$ cat config.mk
export PLATFORM = asap7
export DESIGN_NAME = mastermind_scorer
export DESIGN_NICKNAME = d
export VERILOG_FILES = /design/src/rtl/mastermind_pkg.sv /design/src/rtl/mastermind_scorer.sv
export SDC_FILE = /design/constraint.sdc
export NUM_CORES = 1
export LEC_CHECK = 0
export BUFFER_PORTS_ARGS = -buffer_cell BUFx2_ASAP7_75t_R
export CAP_MARGIN = 10
export CORE_MARGIN = 3
export CORE_UTILIZATION = 50
export CORNER = BC
export CTS_CLUSTER_DIAMETER = 25
export CTS_CLUSTER_SIZE = 20
export DETAILED_ROUTE_END_ITERATION = 12
export GPL_TIMING_DRIVEN = 0
export PLACE_DENSITY_LB_ADDON = 0.3
export SLEW_MARGIN = 0
export SYNTH_ARGS = -nofsm -noshare
export SYNTH_HDL_FRONTEND = slang
export SYNTH_SLANG_ARGS = --single-unit
$ cat constraint.sdc
# times in ps, capacitances in fF
create_clock -name CLK -period 460 [get_ports CLK]
set_input_delay 23 -clock CLK [delete_from_list [all_inputs] [get_ports CLK]]
set_output_delay 23 -clock CLK [all_outputs]
set_load 1 [all_outputs]
$ cat src/rtl/mastermind_pkg.sv
// Shared MasterMind types: symbol/count widths and the scorer FSM encoding,
// used by the digit-entry, display and scoring stages alike.
package mastermind_pkg;

  localparam int DIGITS   = 4;
  localparam int SYM_BITS = 4;

  typedef logic [SYM_BITS-1:0]          sym_t;
  typedef logic [$clog2(DIGITS+1)-1:0]  count_t;

  typedef enum logic [1:0] {
    IDLE         = 2'd0,
    EXACT_PASS   = 2'd1,
    PARTIAL_PASS = 2'd2,
    REPORT       = 2'd3
  } scorer_state_t;

endpackage

$ cat src/rtl/mastermind_scorer.sv
// Sequential MasterMind guess scorer with win/try tracking; one symbol comparator
// reused across an exact pass and a pairwise colour pass.
// Option: MASTERMIND_SCORER_TRY_LIMIT_EN ends the game after MAX_TRIES guesses.
module mastermind_scorer
  import mastermind_pkg::*;
#(
  parameter int DIGITS    = mastermind_pkg::DIGITS,
  parameter int SYM_BITS  = mastermind_pkg::SYM_BITS,
  parameter int MAX_TRIES = 10
) (
  input  logic                           CLK,
  input  logic                           RST,
  input  logic                           START,
  input  logic                           NEW_GAME,
  input  logic [DIGITS*SYM_BITS-1:0]     GUESS,
  input  logic [DIGITS*SYM_BITS-1:0]     SECRET,
  output logic                           BUSY,
  output logic                           DONE,
  output logic [$clog2(DIGITS+1)-1:0]    EXACT,
  output logic [$clog2(DIGITS+1)-1:0]    PARTIAL,
  output logic                           WIN,
  output logic [$clog2(MAX_TRIES+1)-1:0] TRIES,
  output logic                           GAME_OVER
);

  localparam int CW = $clog2(DIGITS + 1);
  localparam int TW = $clog2(MAX_TRIES + 1);
  localparam int IW = (DIGITS > 1) ? $clog2(DIGITS) : 1;
  localparam int GW = DIGITS * SYM_BITS;

  scorer_state_t   state_r;
  scorer_state_t   state_n_s;
  logic [GW-1:0]     guess_r;
  logic [GW-1:0]     secret_r;
  logic [DIGITS-1:0] used_g_r;
  logic [DIGITS-1:0] used_s_r;
  logic [IW-1:0]     i_r;
  logic [IW-1:0]     j_r;
  logic [CW-1:0]     exact_cnt_r;
  logic [CW-1:0]     partial_cnt_r;
  logic [CW-1:0]     exact_r;
  logic [CW-1:0]     partial_r;
  logic [TW-1:0]     tries_r;
  logic [TW-1:0]     tries_n_s;
  logic              win_r;
  logic              game_over_r;
  logic              done_r;
  logic              busy_r;
  logic              start_ok_s;
  logic              i_last_s;
  logic              j_last_s;
  logic              win_n_s;
  logic              game_over_n_s;
  logic [SYM_BITS-1:0] sym_g_s;
  logic [SYM_BITS-1:0] sym_s_s;
  logic              sym_eq_s;
  logic              partial_hit_s;

  assign BUSY      = busy_r;
  assign DONE      = done_r;
  assign EXACT     = exact_r;
  assign PARTIAL   = partial_r;
  assign WIN       = win_r;
  assign TRIES     = tries_r;
  assign GAME_OVER = game_over_r;

  // Single shared comparator: secret index follows i in the exact pass, j otherwise.
  always_comb begin
    sym_g_s = guess_r[i_r*SYM_BITS +: SYM_BITS];
    if (state_r == EXACT_PASS) begin
      sym_s_s = secret_r[i_r*SYM_BITS +: SYM_BITS];
    end else begin
      sym_s_s = secret_r[j_r*SYM_BITS +: SYM_BITS];
    end
    sym_eq_s      = (sym_g_s == sym_s_s);
    partial_hit_s = sym_eq_s & ~used_g_r[i_r] & ~used_s_r[j_r];
    i_last_s      = (i_r == IW'(DIGITS - 1));
    j_last_s      = (j_r == IW'(DIGITS - 1));
    start_ok_s    = START & ~game_over_r;
  end

  // Outcome of the score being reported this cycle.
  always_comb begin
    win_n_s = (exact_cnt_r == CW'(DIGITS));
`ifdef MASTERMIND_SCORER_TRY_LIMIT_EN
    if (tries_r == TW'(MAX_TRIES)) begin
      tries_n_s = tries_r;
    end else begin
      tries_n_s = tries_r + TW'(1);
    end
    game_over_n_s = win_n_s | (tries_n_s == TW'(MAX_TRIES));
`else
    if (tries_r == {TW{1'b1}}) begin
      tries_n_s = tries_r;
    end else begin
      tries_n_s = tries_r + TW'(1);
    end
    game_over_n_s = win_n_s;
`endif
  end

  // FSM next state; NEW_GAME overrides everything, including a same-cycle START.
  always_comb begin
    state_n_s = state_r;
    if (NEW_GAME) begin
      state_n_s = IDLE;
    end else begin
      case (state_r)
        IDLE: begin
          if (start_ok_s) begin
            state_n_s = EXACT_PASS;
          end else begin
            state_n_s = IDLE;
          end
        end
        EXACT_PASS: begin
          if (i_last_s) begin
            state_n_s = PARTIAL_PASS;
          end else begin
            state_n_s = EXACT_PASS;
          end
        end
        PARTIAL_PASS: begin
          if (i_last_s && j_last_s) begin
            state_n_s = REPORT;
          end else begin
            state_n_s = PARTIAL_PASS;
          end
        end
        REPORT:  state_n_s = IDLE;
        default: state_n_s = IDLE;
      endcase
    end
  end

  // FSM state register.
  always_ff @(posedge CLK or posedge RST) begin
    if (RST) begin
      state_r <= IDLE;
    end else begin
      state_r <= state_n_s;
    end
  end

  // Datapath: operand latches, index counters, working counts and reported results.
  always_ff @(posedge CLK or posedge RST) begin
    if (RST) begin
      guess_r       <= {GW{1'b0}};
      secret_r      <= {GW{1'b0}};
      used_g_r      <= {DIGITS{1'b0}};
      used_s_r      <= {DIGITS{1'b0}};
      i_r           <= {IW{1'b0}};
      j_r           <= {IW{1'b0}};
      exact_cnt_r   <= {CW{1'b0}};
      partial_cnt_r <= {CW{1'b0}};
      exact_r       <= {CW{1'b0}};
      partial_r     <= {CW{1'b0}};
      tries_r       <= {TW{1'b0}};
      win_r         <= 1'b0;
      game_over_r   <= 1'b0;
      done_r        <= 1'b0;
      busy_r        <= 1'b0;
    end else if (NEW_GAME) begin
      used_g_r      <= {DIGITS{1'b0}};
      used_s_r      <= {DIGITS{1'b0}};
      i_r           <= {IW{1'b0}};
      j_r           <= {IW{1'b0}};
      exact_cnt_r   <= {CW{1'b0}};
      partial_cnt_r <= {CW{1'b0}};
      exact_r       <= {CW{1'b0}};
      partial_r     <= {CW{1'b0}};
      tries_r       <= {TW{1'b0}};
      win_r         <= 1'b0;
      game_over_r   <= 1'b0;
      done_r        <= 1'b0;
      busy_r        <= 1'b0;
    end else begin
      done_r <= 1'b0;
      busy_r <= (state_n_s != IDLE);
      case (state_r)
        IDLE: begin
          if (start_ok_s) begin
            guess_r       <= GUESS;
            secret_r      <= SECRET;
            used_g_r      <= {DIGITS{1'b0}};
            used_s_r      <= {DIGITS{1'b0}};
            i_r           <= {IW{1'b0}};
            j_r           <= {IW{1'b0}};
            exact_cnt_r   <= {CW{1'b0}};
            partial_cnt_r <= {CW{1'b0}};
          end
        end
        EXACT_PASS: begin
          if (sym_eq_s) begin
            exact_cnt_r   <= exact_cnt_r + CW'(1);
            used_g_r[i_r] <= 1'b1;
            used_s_r[i_r] <= 1'b1;
          end
          i_r <= i_last_s ? {IW{1'b0}} : i_r + IW'(1);
        end
        PARTIAL_PASS: begin
          if (partial_hit_s) begin
            partial_cnt_r <= partial_cnt_r + CW'(1);
            used_g_r[i_r] <= 1'b1;
            used_s_r[j_r] <= 1'b1;
          end
          if (j_last_s) begin
            j_r <= {IW{1'b0}};
            i_r <= i_last_s ? {IW{1'b0}} : i_r + IW'(1);
          end else begin
            j_r <= j_r + IW'(1);
          end
        end
        REPORT: begin
          exact_r     <= exact_cnt_r;
          partial_r   <= partial_cnt_r;
          win_r       <= win_n_s;
          tries_r     <= tries_n_s;
          game_over_r <= game_over_n_s;
          done_r      <= 1'b1;
        end
        default: begin
          done_r <= 1'b0;
        end
      endcase
    end
  end

endmodule

Word level (Yosys, flattened, before mapping):

Cells that the tools add are included.

* bits in registers: 65
* word-level logic and storage cells: 116

* add/sub/neg operators: 5
* $lt $le $gt $ge: 4
* eq/ne operators: 13
* shifts and indexed selects: 3
* multiplexer cells: 50
* bitwise gates (word level): 10
* reduce and logical (&&, ||, !) cells: 16

Operator list (number)
* variable part select 16 x 5 -> 4 bit: 3
* 2-to-1 mux 4 bit: 11
* 2-to-1 mux 3 bit: 9
* case mux 4 bit (3 select lines): 2
* 2-to-1 mux 2 bit: 8
* != test 3 bit (second input constant): 4
* OR 4 bit: 3
* case mux 3 bit (2 select lines): 2
* AND reduction 3 bit: 4
* 2-to-1 mux 1 bit: 11
* equality test 2 bit (second input constant): 4
* case mux 2 bit (4 select lines): 1
* adder 3 x 1 -> 3 bit (second input constant): 2
* < comparator 2 x 3 -> 1 bit (second input constant): 2
* case mux 2 bit (3 select lines): 1
* nonzero test 3 bit: 2
* adder 2 x 1 -> 2 bit (second input constant): 2
* adder 4 x 1 -> 4 bit (second input constant): 1
* binary-select mux 1 bit (select 2 bit): 2
* demux 1 bit (select 2 bit): 2
* equality test 4 bit: 1
* equality test 4 bit (second input constant): 1
* greater-or-equal comparator 2 x 1 -> 1 bit (second input constant): 2
* inverter 1 bit: 4
* 11 further kinds: 17

Logic depth before layout (Yosys ltp):

Gate-level depths: netlist (run 1).

* depth after elaboration: 8
* gate-level depth with buffers: 12
* depth with buffers taken out: 9

Least setup slack after synthesis (run 1):

OpenSTA, ideal clock, no wires.

* kind: register to register
* start point: register j_r[0]
* end point: register used_g_r[0]
* setup time: 14.7 ps
* data arrival time: 257.9 ps
* data required time: 445.3 ps
* setup slack: 187.4 ps
* stages on the path, launching flop included: 13
* path buffers: 3
* clock period less this slack: 272.6 ps
* path through: DFFASRHQNx1 BUFx6f BUFx6f NAND2x1 OA211x2 OR3x1 AO21x1 AO22x1 OR3x1 OAI21x1 BUFx6f AND3x1 OA22x2

* cells in the longest elaborated chain, start to end: 7
* elaborated cells between the ends (all ways): 11
* those cells by class: 3 x eq/ne; 1 x shift; 3 x mux; 3 x bitwise; 1 x reduce/logical

Ends and longest elaborated chain
* from (decl): RTL line mastermind_scorer.sv:38 `logic [IW-1:0] j_r;`
* from (signal assigned): RTL line mastermind_scorer.sv:153 `j_r <= {IW{1'b0}};`
* from (signal assigned): RTL line mastermind_scorer.sv:167 `j_r <= {IW{1'b0}};`
* from (signal assigned): RTL line mastermind_scorer.sv:188 `j_r <= {IW{1'b0}};`
* variable part select 16 x 5 -> 4 bit: RTL line mastermind_scorer.sv:73 `sym_s_s = secret_r[j_r*SYM_BITS +: SYM_BITS];`
* 2-to-1 mux 4 bit: RTL line mastermind_scorer.sv:70 `if (state_r == EXACT_PASS) begin`
* equality test 4 bit: RTL line mastermind_scorer.sv:75 `sym_eq_s = (sym_g_s == sym_s_s);`
* bitwise AND 1 bit (2 in a row): RTL line mastermind_scorer.sv:76 `partial_hit_s = sym_eq_s & ~used_g_r[i_r] & ~used_s_r[j_r];`
* != test 3 bit (no line)
* AND reduction 4 bit (no line) (*)
* to (signal assigned): RTL line mastermind_scorer.sv:150 `used_g_r <= {DIGITS{1'b0}};`
* to (signal assigned): RTL line mastermind_scorer.sv:164 `used_g_r <= {DIGITS{1'b0}};`
* to (signal assigned): RTL line mastermind_scorer.sv:185 `used_g_r <= {DIGITS{1'b0}};`
* to (decl): RTL line mastermind_scorer.sv:35 `logic [DIGITS-1:0] used_g_r;`

Every way passes the cells marked *; elsewhere a longest branch is shown, timed or not. The select of a mux whose other input is x is not followed.
A chain may end at the register's enable or synchronous reset.

Final worst setup path (run 1):

* start point: register i_r[1]
* end point: register used_g_r[0]

* cells in the longest elaborated chain, start to end: 8
* elaborated cells between the ends (all ways): 22
* those cells by class: 2 x order compare; 3 x eq/ne; 2 x shift; 9 x mux; 4 x bitwise; 2 x reduce/logical

Ends and longest elaborated chain
* from (decl): RTL line mastermind_scorer.sv:37 `logic [IW-1:0] i_r;`
* from (signal assigned): RTL line mastermind_scorer.sv:152 `i_r <= {IW{1'b0}};`
* from (signal assigned): RTL line mastermind_scorer.sv:166 `i_r <= {IW{1'b0}};`
* from (signal assigned): RTL line mastermind_scorer.sv:187 `i_r <= {IW{1'b0}};`
* parallel branches: the longest is 8 deep, another holds variable part select 16 x 5 -> 4 bit

Several ways; the timed one is not identified. The select of a mux whose other input is x is not followed.

==> results of run 1 <==
[worst max path at each step]
stage,endpoint,cells past startpoint
2_1_floorplan,used_g_r[0],12
3_3_place_gp,used_g_r[0],11
6_report,used_g_r[0],10
5_1_grt,used_g_r[0],12
3_5_place_dp,used_g_r[0],12
4_1_cts,used_g_r[2],10
[what timing repair did]
item | in CTS | in global routing
hold buffers | 51 | 15
endpoints found under the hold margin | 62 | 15
endpoints found under the setup margin | 0 | 0
[per-stage QoR]
stage | power (W) | hold slack [ps] | instance area, sq um
final | 0.000551 | 2.72 | 70.5
after global routing | 0.000568 | 0.552 | 70.5
after CTS | 0.000548 | 0.0523 | 69.4
after detailed placement | 0.000391 | 39.5 | 64.1
after global placement | 0.000389 | 38.7 | 63.7
after floorplan | 0.000368 | 27.9 | 58.0
[power groups by stage]
| stage | Clock (W) | Combinational, W | Sequential, W |
|---|---|---|---|
| floorplan | 0 | 0.000144 | 0.000224 |
| global placement | 0 | 0.000161 | 0.000227 |
| detailed placement | 0 | 0.000164 | 0.000227 |
| CTS | 0.000153 | 0.000174 | 0.000222 |
| global route | 0.000159 | 0.000186 | 0.000224 |
| finish | 0.000151 | 0.000178 | 0.000222 |
[worst max-delay path, delay by kind of cell (launching register included)]
kind                   cells  cell delay (ps)
AO/OA/AOI/OAI              4              105
buffers and inverters      2               34
flip-flops                 1               51
AND/OR/NAND/NOR            4               88
[flip-flops by register name, indices dropped and copies added, names as in the netlist]
register and cells:
EXACT 3, DONE 1, TRIES 4, j_r 2, partial_cnt_r 3, i_r 2, secret_r 16, exact_cnt_r 3
BUSY 1, PARTIAL 3, used_g_r 4, GAME_OVER 1, guess_r 16, used_s_r 4, state_r 2
[kinds of logic (layout without fill, tap and decap cells)]
kind of cell / Yosys count / count (layout) / share of synthesized area (%)
other cells: 1 / 65 / 0.0792
compound gates: 124 / 124 / 25.0
simple gates: 134 / 134 / 21.9
xor+xnor: 2 / 2 / 0.581
flops: 65 / 65 / 44.6
buf+inv: 74 / 204 / 7.84
[cells in the final DEF, fill, tap and decap left out, types with 2 or more instances in the layout]
master	instances
OR4x1	3
OAI21x1	5
TIEHIx1	65
DFFASRHQNx1	65
OA211x2	32
OA22x2	4
NAND2x1	71
AO21x1	26
NOR2x1	9
OA21x2	41
INVx1	49
AOI21x1	7
BUFx8	2
AND2x2	8
AND4x1	3
AO31x2	2
BUFx12	2
BUFx6f	4
XNOR2x2	2
OR2x2	5
OR3x1	21
NAND3x1	2
AND3x1	10
BUFx2	139
BUFx3	4
[layout make-up]
type	count	area (sq um)
multi-input combinational	260	26.2
clock buffer	14	1.55
inverter	50	2.20
sequential	65	24.6
buffer	24	2.14
clock inverter	1	0.0729
tie	65	2.84
tap	76	2.22
timing repair buffer	115	8.63
fill	510	37.0
[per-layer routing]
metal	vias up	wire (microns)	GRT usage, %
M1	1659	-	-
M2	2313	379	10.2
M5	0	51	1.76
M4	45	132	2.47
M3	249	614	11.1
M7	-	0	0
M6	0	0	0
==> metrics.txt, run 1 <==
status=completed; Final Util=65.6%; Initial DRT Pass Iterations=4; vias=4266; FP Rows=38; yosys warns=1; CP Launch Type=flop; CTS Buf Count=9; Yosys top cell area share=44.6%; final worst-path cycle share=64.2%; RePlAce Congestion=0.569; n_diodes=0; total routed wirelength=1180 microns; DIE WIDTH=16.5 microns; slew margin rel.=64.4%; most common cell in the netlist=NAND2x1; Reg-to-Reg End=used_g_r[0]; Port Buffers=48; CP startpoint=i_r[1]; register share of total power=40.3%; Seq/Total Area, Yosys=44.6%; crit end category=flop; die area=273 sq um; Synth area leaders=DFFASRHQNx1 (45%), NAND2x1 (11%), OA21x2 (7.6%), OA211x2 (6.8%), AO21x1 (4.1%); setup TNS=0 ps; Critical R2R Launch=i_r[1]; cts repair resizes=0; final setup vio count=0; hold_sp=GUESS[3]; largest net degree at the start of global routing=36; htree depth=3; wire per inst=1.76 microns; count of final max-slew check failures=0; switching power=0.000180 W; Comb pwr share=32.3%; Yosys cell types=33; fmax=3.38 GHz; worst min path class=in2reg; leak pwr=37.5 nW; largest area contributor in the netlist=DFFASRHQNx1; Post-Place Cells=589; crit-path max FO=10; Post-Syn Area=55.2 sq um; vias in the first global route=3850; Clk pwr share=27.4%; wire length of the first global-routing pass=1860 microns; maximum VDD drop=0.00254 V; die height=16.5 microns; hpwl dp=885 microns; GRT Total Usage=5.24%; Clk Tree Root Cell=BUFx2; core area=107 sq um; clock latency on the worst-skew pair=46 ps; r2r setup slk=164 ps; Max Clock Skew=4.08 ps; R2R cell count=10; DRC=0; CTS tree=built; Max-Cap Viols=0; clk sink count=65; Worst Max-Slew Pin Slew=114 ps; Final nets=626; Final WS setup=164 ps; Post-synth ARST share=100%; Clock transition at path regs=22 ps; Yosys reg bits=65; Critical Path RT=492 ps; max incr delay on CP=51 ps; RSZ-0062 raised after global routing=false; Sw Share=32.6%; Post-Layout Cell Count=670; WS Path Type=reg2reg; Starting Density=51.4%; I/O Pins=50; Fin. Hold Viols=0; Synth top cells by count=NAND2x1 (71), DFFASRHQNx1 (65), INVx1 (50); Area Overhead vs Synth=27.7%; minimum period implied by the final worst setup slack=296 ps; Post-CTS Setup Inserts=0; share of cells above drive strength 1=42.6%; grt total ovfl=0; Worst Path Arrival=328 ps; synthesized instance count=400; vias per cell=6.37; Avg Inst Size Synth=0.138 sq um; hold depth=3; Post-DRT Antenna Nets=0; Int Power=0.000371 W; pwr/cell area=7810 mW/mm^2; slowest CP cell=DFFASRHQNx1; CTS Buffer Depth=2; iteration-0 DRC count of the detailed router=122; worst min-delay path endpoint=guess_r[3]; Top FF cell, synth=DFFASRHQNx1; Post-Place Worst Slack=174 ps; sequence of cells on the critical path=INVx1 -> BUFx2 -> OA211x2 -> OR3x1 -> NAND3x1 -> AO22x1 -> OA31x2 -> NOR2x2 -> NAND2x1 -> OA22x2
(Power assumes the default switching activity.)
==> run 2, diff against run 1 <==
clock period = 260 ps   (was 460 ps; I/O delays follow)
==> run 2 against run 1 <==
The run now ends with negative setup slack unresolved. Cell count rose by 2.7%. Combinational power rose by 85%. First-iteration DRC count rose by 15%. Total power rose by 78%. Clock-buffer cell count rose by 1. Critical path depth rose by 2. Worst hold slack got worse by 0.30 ps. Clock skew fell by 0.34 ps. Sequential share of layout area fell by 1.1 points. Critical endpoint is now used_g_r[2].
==> metrics.txt, run 2 (same netlist as run 1, synthesis figures left out) <==
WL M2=387 microns; R2R cell count=12; Clock transition at path regs=24 ps; maximum VDD drop=0.00459 V; count of final max-slew check failures=0; fmax=3.52 GHz; RSZ-0062 raised after global routing=true; crit end category=flop; hold_sp=SECRET[4]; total routed wirelength=1220 microns; Clk Tree Root Cell=BUFx2; iteration-0 DRC count of the detailed router=140; Max-Cap Viols=0; Post-DRT Antenna Nets=0; CTS Buf Count=9; Sequential cell area=24.6 sq um; pwr/cell area=13400 mW/mm^2; Critical Path RT=292 ps; die height=16.5 microns; Port Buffers=48; Max Clock Skew=3.74 ps; most common cell after layout, fill and taps aside=BUFx2; Worst Max-Slew Pin Slew=107 ps; Reg-to-Reg End=used_g_r[2]; area taken by multi-input logic gates=26.4 sq um; hold depth=4; Post-Place Worst Slack=-24.3 ps; Post-Layout Cell Count=688; Post-Place Cells=589; Final nets=643; Fin. Hold Viols=0; Worst Path Arrival=316 ps; vias=4301; CTS Buffer Depth=2; failing checks=negative setup slack; clk sink count=65; worst min path class=in2reg; WS Path Type=reg2reg; vias in the first global route=4263; crit-path max FO=5; Final Util=67.8%; hpwl dp=900 microns; r2r setup slk=-24 ps; CP Launch Type=flop; I/O Pins=50; n_diodes=0; largest net degree at the start of global routing=36; slew margin rel.=66.5%; CP delay by family, top=compound AO/OA/AOI/OAI gates; share of cells above drive strength 1=45.4%; wire length of the first global-routing pass=1980 microns; DIE WIDTH=16.5 microns; leak pwr=41.3 nW; DRC=0; most frequent cells in the layout=BUFx2 (146), NAND2x1 (68), DFFASRHQNx1 (65), TIEHIx1 (65), INVx1 (47); RePlAce Congestion=0.539; FP Rows=38; slowest CP cell=DFFASRHQNx1; core area=107 sq um; Critical R2R Launch=j_r[0]; Filler cells=521; status=finished with violations; Starting Density=51.4%; largest registers=guess_r: 16 flops, secret_r: 16 flops; Final WS setup=-23.7 ps; grt total ovfl=0; vias per cell=6.25; GRT Total Usage=5.57%; dpl cell area=64.3 sq um; final instance area=72.9 sq um; Area Overhead vs Synth=32.0%; htree depth=3; worst min-delay path endpoint=secret_r[4]; max incr delay on CP=48 ps; minimum period implied by the final worst setup slack=284 ps; sequence of cells on the critical path=BUFx6f -> BUFx12f -> NAND2x2 -> OA211x2 -> OR3x1 -> AO21x1 -> AO22x2 -> OR3x1 -> OAI21x1 -> BUFx6f -> AND4x1 -> OA22x2; CTS tree=built; wire per inst=1.77 microns; final worst-path cycle share=109%; Initial DRT Pass Iterations=3; WL M3=643 microns; Buf+Inv Stages, Crit Path=3; routed wl M4=130 microns; clock latency on the worst-skew pair=46 ps; final setup vio count=14; die area=273 sq um
run 2: final cells by class:
cell class                 count  area share [%]
tie                           65            3.90
tap                           76            3.04
sequential                    65            33.8
multi-input combinational    260            36.3
inverter                      50            3.06
buffer                        24            3.52
clock inverter                 1           0.120
clock buffer                  15            2.00
timing repair buffer         132            14.3
run 2: stage by stage:
step	hold WS [ps]	total power, W	TNS, ps
6_report	2.42	0.000978	-262
5_1_grt	0.135	0.00101	-340
4_1_cts	0.368	0.000974	-206
3_5_place_dp	29.5	0.000694	-201
3_3_place_gp	29.4	0.000689	-182
2_1_floorplan	17.9	0.000653	-26.4
run 2: worst max path at each step:
stage	start	to	slack, ps	depth (start not counted)
after floorplan	j_r[0]	used_g_r[0]	-6	12
after global placement	j_r[0]	used_g_r[2]	-23	11
after detailed placement	i_r[0]	used_g_r[0]	-24	10
after CTS	j_r[0]	used_g_r[2]	-20	12
after global routing	j_r[0]	used_g_r[2]	-28	12
final	j_r[0]	used_g_r[2]	-24	12
run 2: worst min-delay path: cells and delay by family:
| family | cells | cell delay, ps |
|---|---|---|
| compound gates | 1 | 15 |
| buf+inv | 3 | 34 |
run 2: routing by layer:
metal | share of wire (%) | track usage (%) | vias up
M1 | - | - | 1694
M2 | 32 | 10.2 | 2339
M3 | 53 | 12.3 | 221
M4 | 11 | 2.59 | 47
M5 | 4.8 | 1.89 | 0
M6 | 0 | 0 | 0
M7 | 0 | 0 | -
run 2: report_power, final:
part	internal, W	switching [W]
logic	0.000181	0.000148
clock network	0.000123	0.000132
registers	0.000348	0.0000461
total	0.000651	0.000327
run 2: repair_timing:
| item | in CTS | in global routing |
|---|---|---|
| hold buffers | 69 | 3 |
| gates resized for setup | 11 | 2 |
| setup endpoints to repair | 14 | 14 |
| endpoints found under the hold margin | 66 | 3 |
| pin swaps | 14 | 4 |
| setup buffers | 10 | 0 |
| gates cloned | 1 | 0 |
==> run 3, diff against run 2 <==
CELL_PAD_IN_SITES_DETAIL_PLACEMENT = 1   (was unset)
CELL_PAD_IN_SITES_GLOBAL_PLACEMENT = 1   (was unset)
CORE_UTILIZATION = 43   (was 50)
==> run 3 against run 2 <==
The run still ends with negative setup slack unresolved. Via count rose by 1.6%. First-iteration DRC count fell by 3.6%. Die area rose by 10%. Largest power group unchanged. Register-to-register slack got worse by 2 ps. Worst setup slack got worse by 2.0 ps. Critical path type unchanged.
==> metrics.txt, run 3 (same netlist as run 1, synthesis figures left out) <==
CTS tree=built; Starting Density=44.2%; Fin. Hold Viols=0; slew margin rel.=62.6%; share of cells above drive strength 1=44.5%; vias per cell=6.34; count of final max-slew check failures=0; CP Launch Type=flop; Final WS setup=-25.7 ps; die area=300 sq um; largest net degree at the start of global routing=35; die height=17.3 microns; RePlAce Congestion=0.531; leak pwr=40.6 nW; Max-Cap Viols=0; most common cell after layout, fill and taps aside=BUFx2; largest registers=guess_r: 16 flops, secret_r: 16 flops; routed wl M4=129 microns; wire per inst=2.11 microns; vias=4369; Port Buffers=48; GRT Total Usage=5.88%; Initial DRT Pass Iterations=3; maximum VDD drop=0.00645 V; clk sink count=65; setup TNS=-265 ps; I/O Pins=50; Final nets=639; DIE WIDTH=17.3 microns; WL M2=471 microns; Max Clock Skew=3.15 ps; worst min path class=in2reg; Pwr Total=0.00103 W; Critical Path RT=293 ps; clock latency on the worst-skew pair=47 ps; fmax=3.50 GHz; n_diodes=0; hpwl dp=983 microns; Worst Max-Slew Pin Slew=120 ps; most frequent cells in the layout=BUFx2 (132), NAND2x1 (69), DFFASRHQNx1 (65), TIEHIx1 (65), INVx1 (48); wire length of the first global-routing pass=2280 microns; Clock transition at path regs=17 ps; total routed wirelength=1450 microns; R2R cell count=12; WL M3=788 microns; CTS Buf Count=9; Worst Path Arrival=319 ps; pwr/cell area=14100 mW/mm^2; grt total ovfl=0; FP Rows=41; Clk Tree Root Cell=BUFx4; hold depth=4; core area=125 sq um; CTS Buffer Depth=2; RSZ-0062 raised after global routing=true; crit end category=flop; htree depth=3; crit-path max FO=5; vias in the first global route=4388; iteration-0 DRC count of the detailed router=135; minimum period implied by the final worst setup slack=286 ps; final worst-path cycle share=110%; DRC=0; final setup vio count=14; status=finished with violations; failing checks=negative setup slack; Area Overhead vs Synth=31.6%; WS Path Type=reg2reg; Post-DRT Antenna Nets=0
==> run 3: final timing paths <==
check                              endpoint  slack, ps        startpoint
max in group asynchronous    exact_cnt_r[0]        183               RST
hold reg to reg            partial_cnt_r[2]         39  partial_cnt_r[2]
setup / recovery                used_g_r[2]        -26            j_r[0]
hold / removal                  guess_r[14]          3         GUESS[14]
min in group asynchronous       guess_r[10]          9               RST
setup reg to reg                used_g_r[2]        -26            j_r[0]
==> run 3: power by group <==
group	internal (W)	switching, W
combinational	0.000179	0.000153
clock	0.000163	0.000135
sequential	0.000349	0.0000464
==> run 3: layout make-up <==
class                      count  area (sq um)
fill                         936          52.3
multi-input combinational    261          26.5
sequential                    65          24.6
timing repair buffer         127          9.93
tie                           65          2.84
buffer                        24          2.39
tap                           82          2.39
inverter                      50          2.22
clock buffer                  14          1.71
clock inverter                 1        0.0875
==> run 3: metal layers <==
metal | share of wire, % | global-route usage [%] | vias to the layer above
M1 | - | - | 1686
M2 | 32 | 10.8 | 2446
M6 | 0 | 0 | 0
M3 | 54 | 13.1 | 191
M4 | 8.9 | 2.31 | 46
M5 | 4.3 | 2.20 | 0
M7 | 0 | 0 | -
==> run 3: what timing repair did <==
action,in CTS,in global routing
resized for setup,8,1
setup endpoints to repair,14,14
hold buffers,68,0
pin swaps,5,4
endpoints found under the hold margin,69,0
setup buffers,7,2
cloned,2,0
==> run 3: stage by stage <==
| step | instances | worst slack, ps | cell area [sq um] | utilization [%] | hold slack [ps] |
|---|---|---|---|---|---|
| 6_report | 689 | -25.7 | 72.7 | 58.2 | 2.71 |
| 5_1_grt | 689 | -30.8 | 72.7 | 58.2 | 0.753 |
| 4_1_cts | 687 | -20.0 | 72.4 | 58.0 | 1.43 |
| 3_5_place_dp | 595 | -26.9 | 64.4 | 51.6 | 29.5 |
| 3_3_place_gp | 594 | -25.1 | 64.1 | 51.3 | 29.4 |
| 2_1_floorplan | 464 | -6.06 | 58.2 | - | 17.9 |
==> run 3: worst max-delay path, cell delays in order, from the launching register on <==
cell and delay (ps):
DFFASRHQNx1 47, BUFx6f 18, BUFx6f 14, NAND2x1 6, OA211x2 27, OR3x1 25
AO21x1 17, AO22x2 21, OR3x1 21, OAI21x1 18, BUFx6f 17, AND4x1 23
OA22x2 17
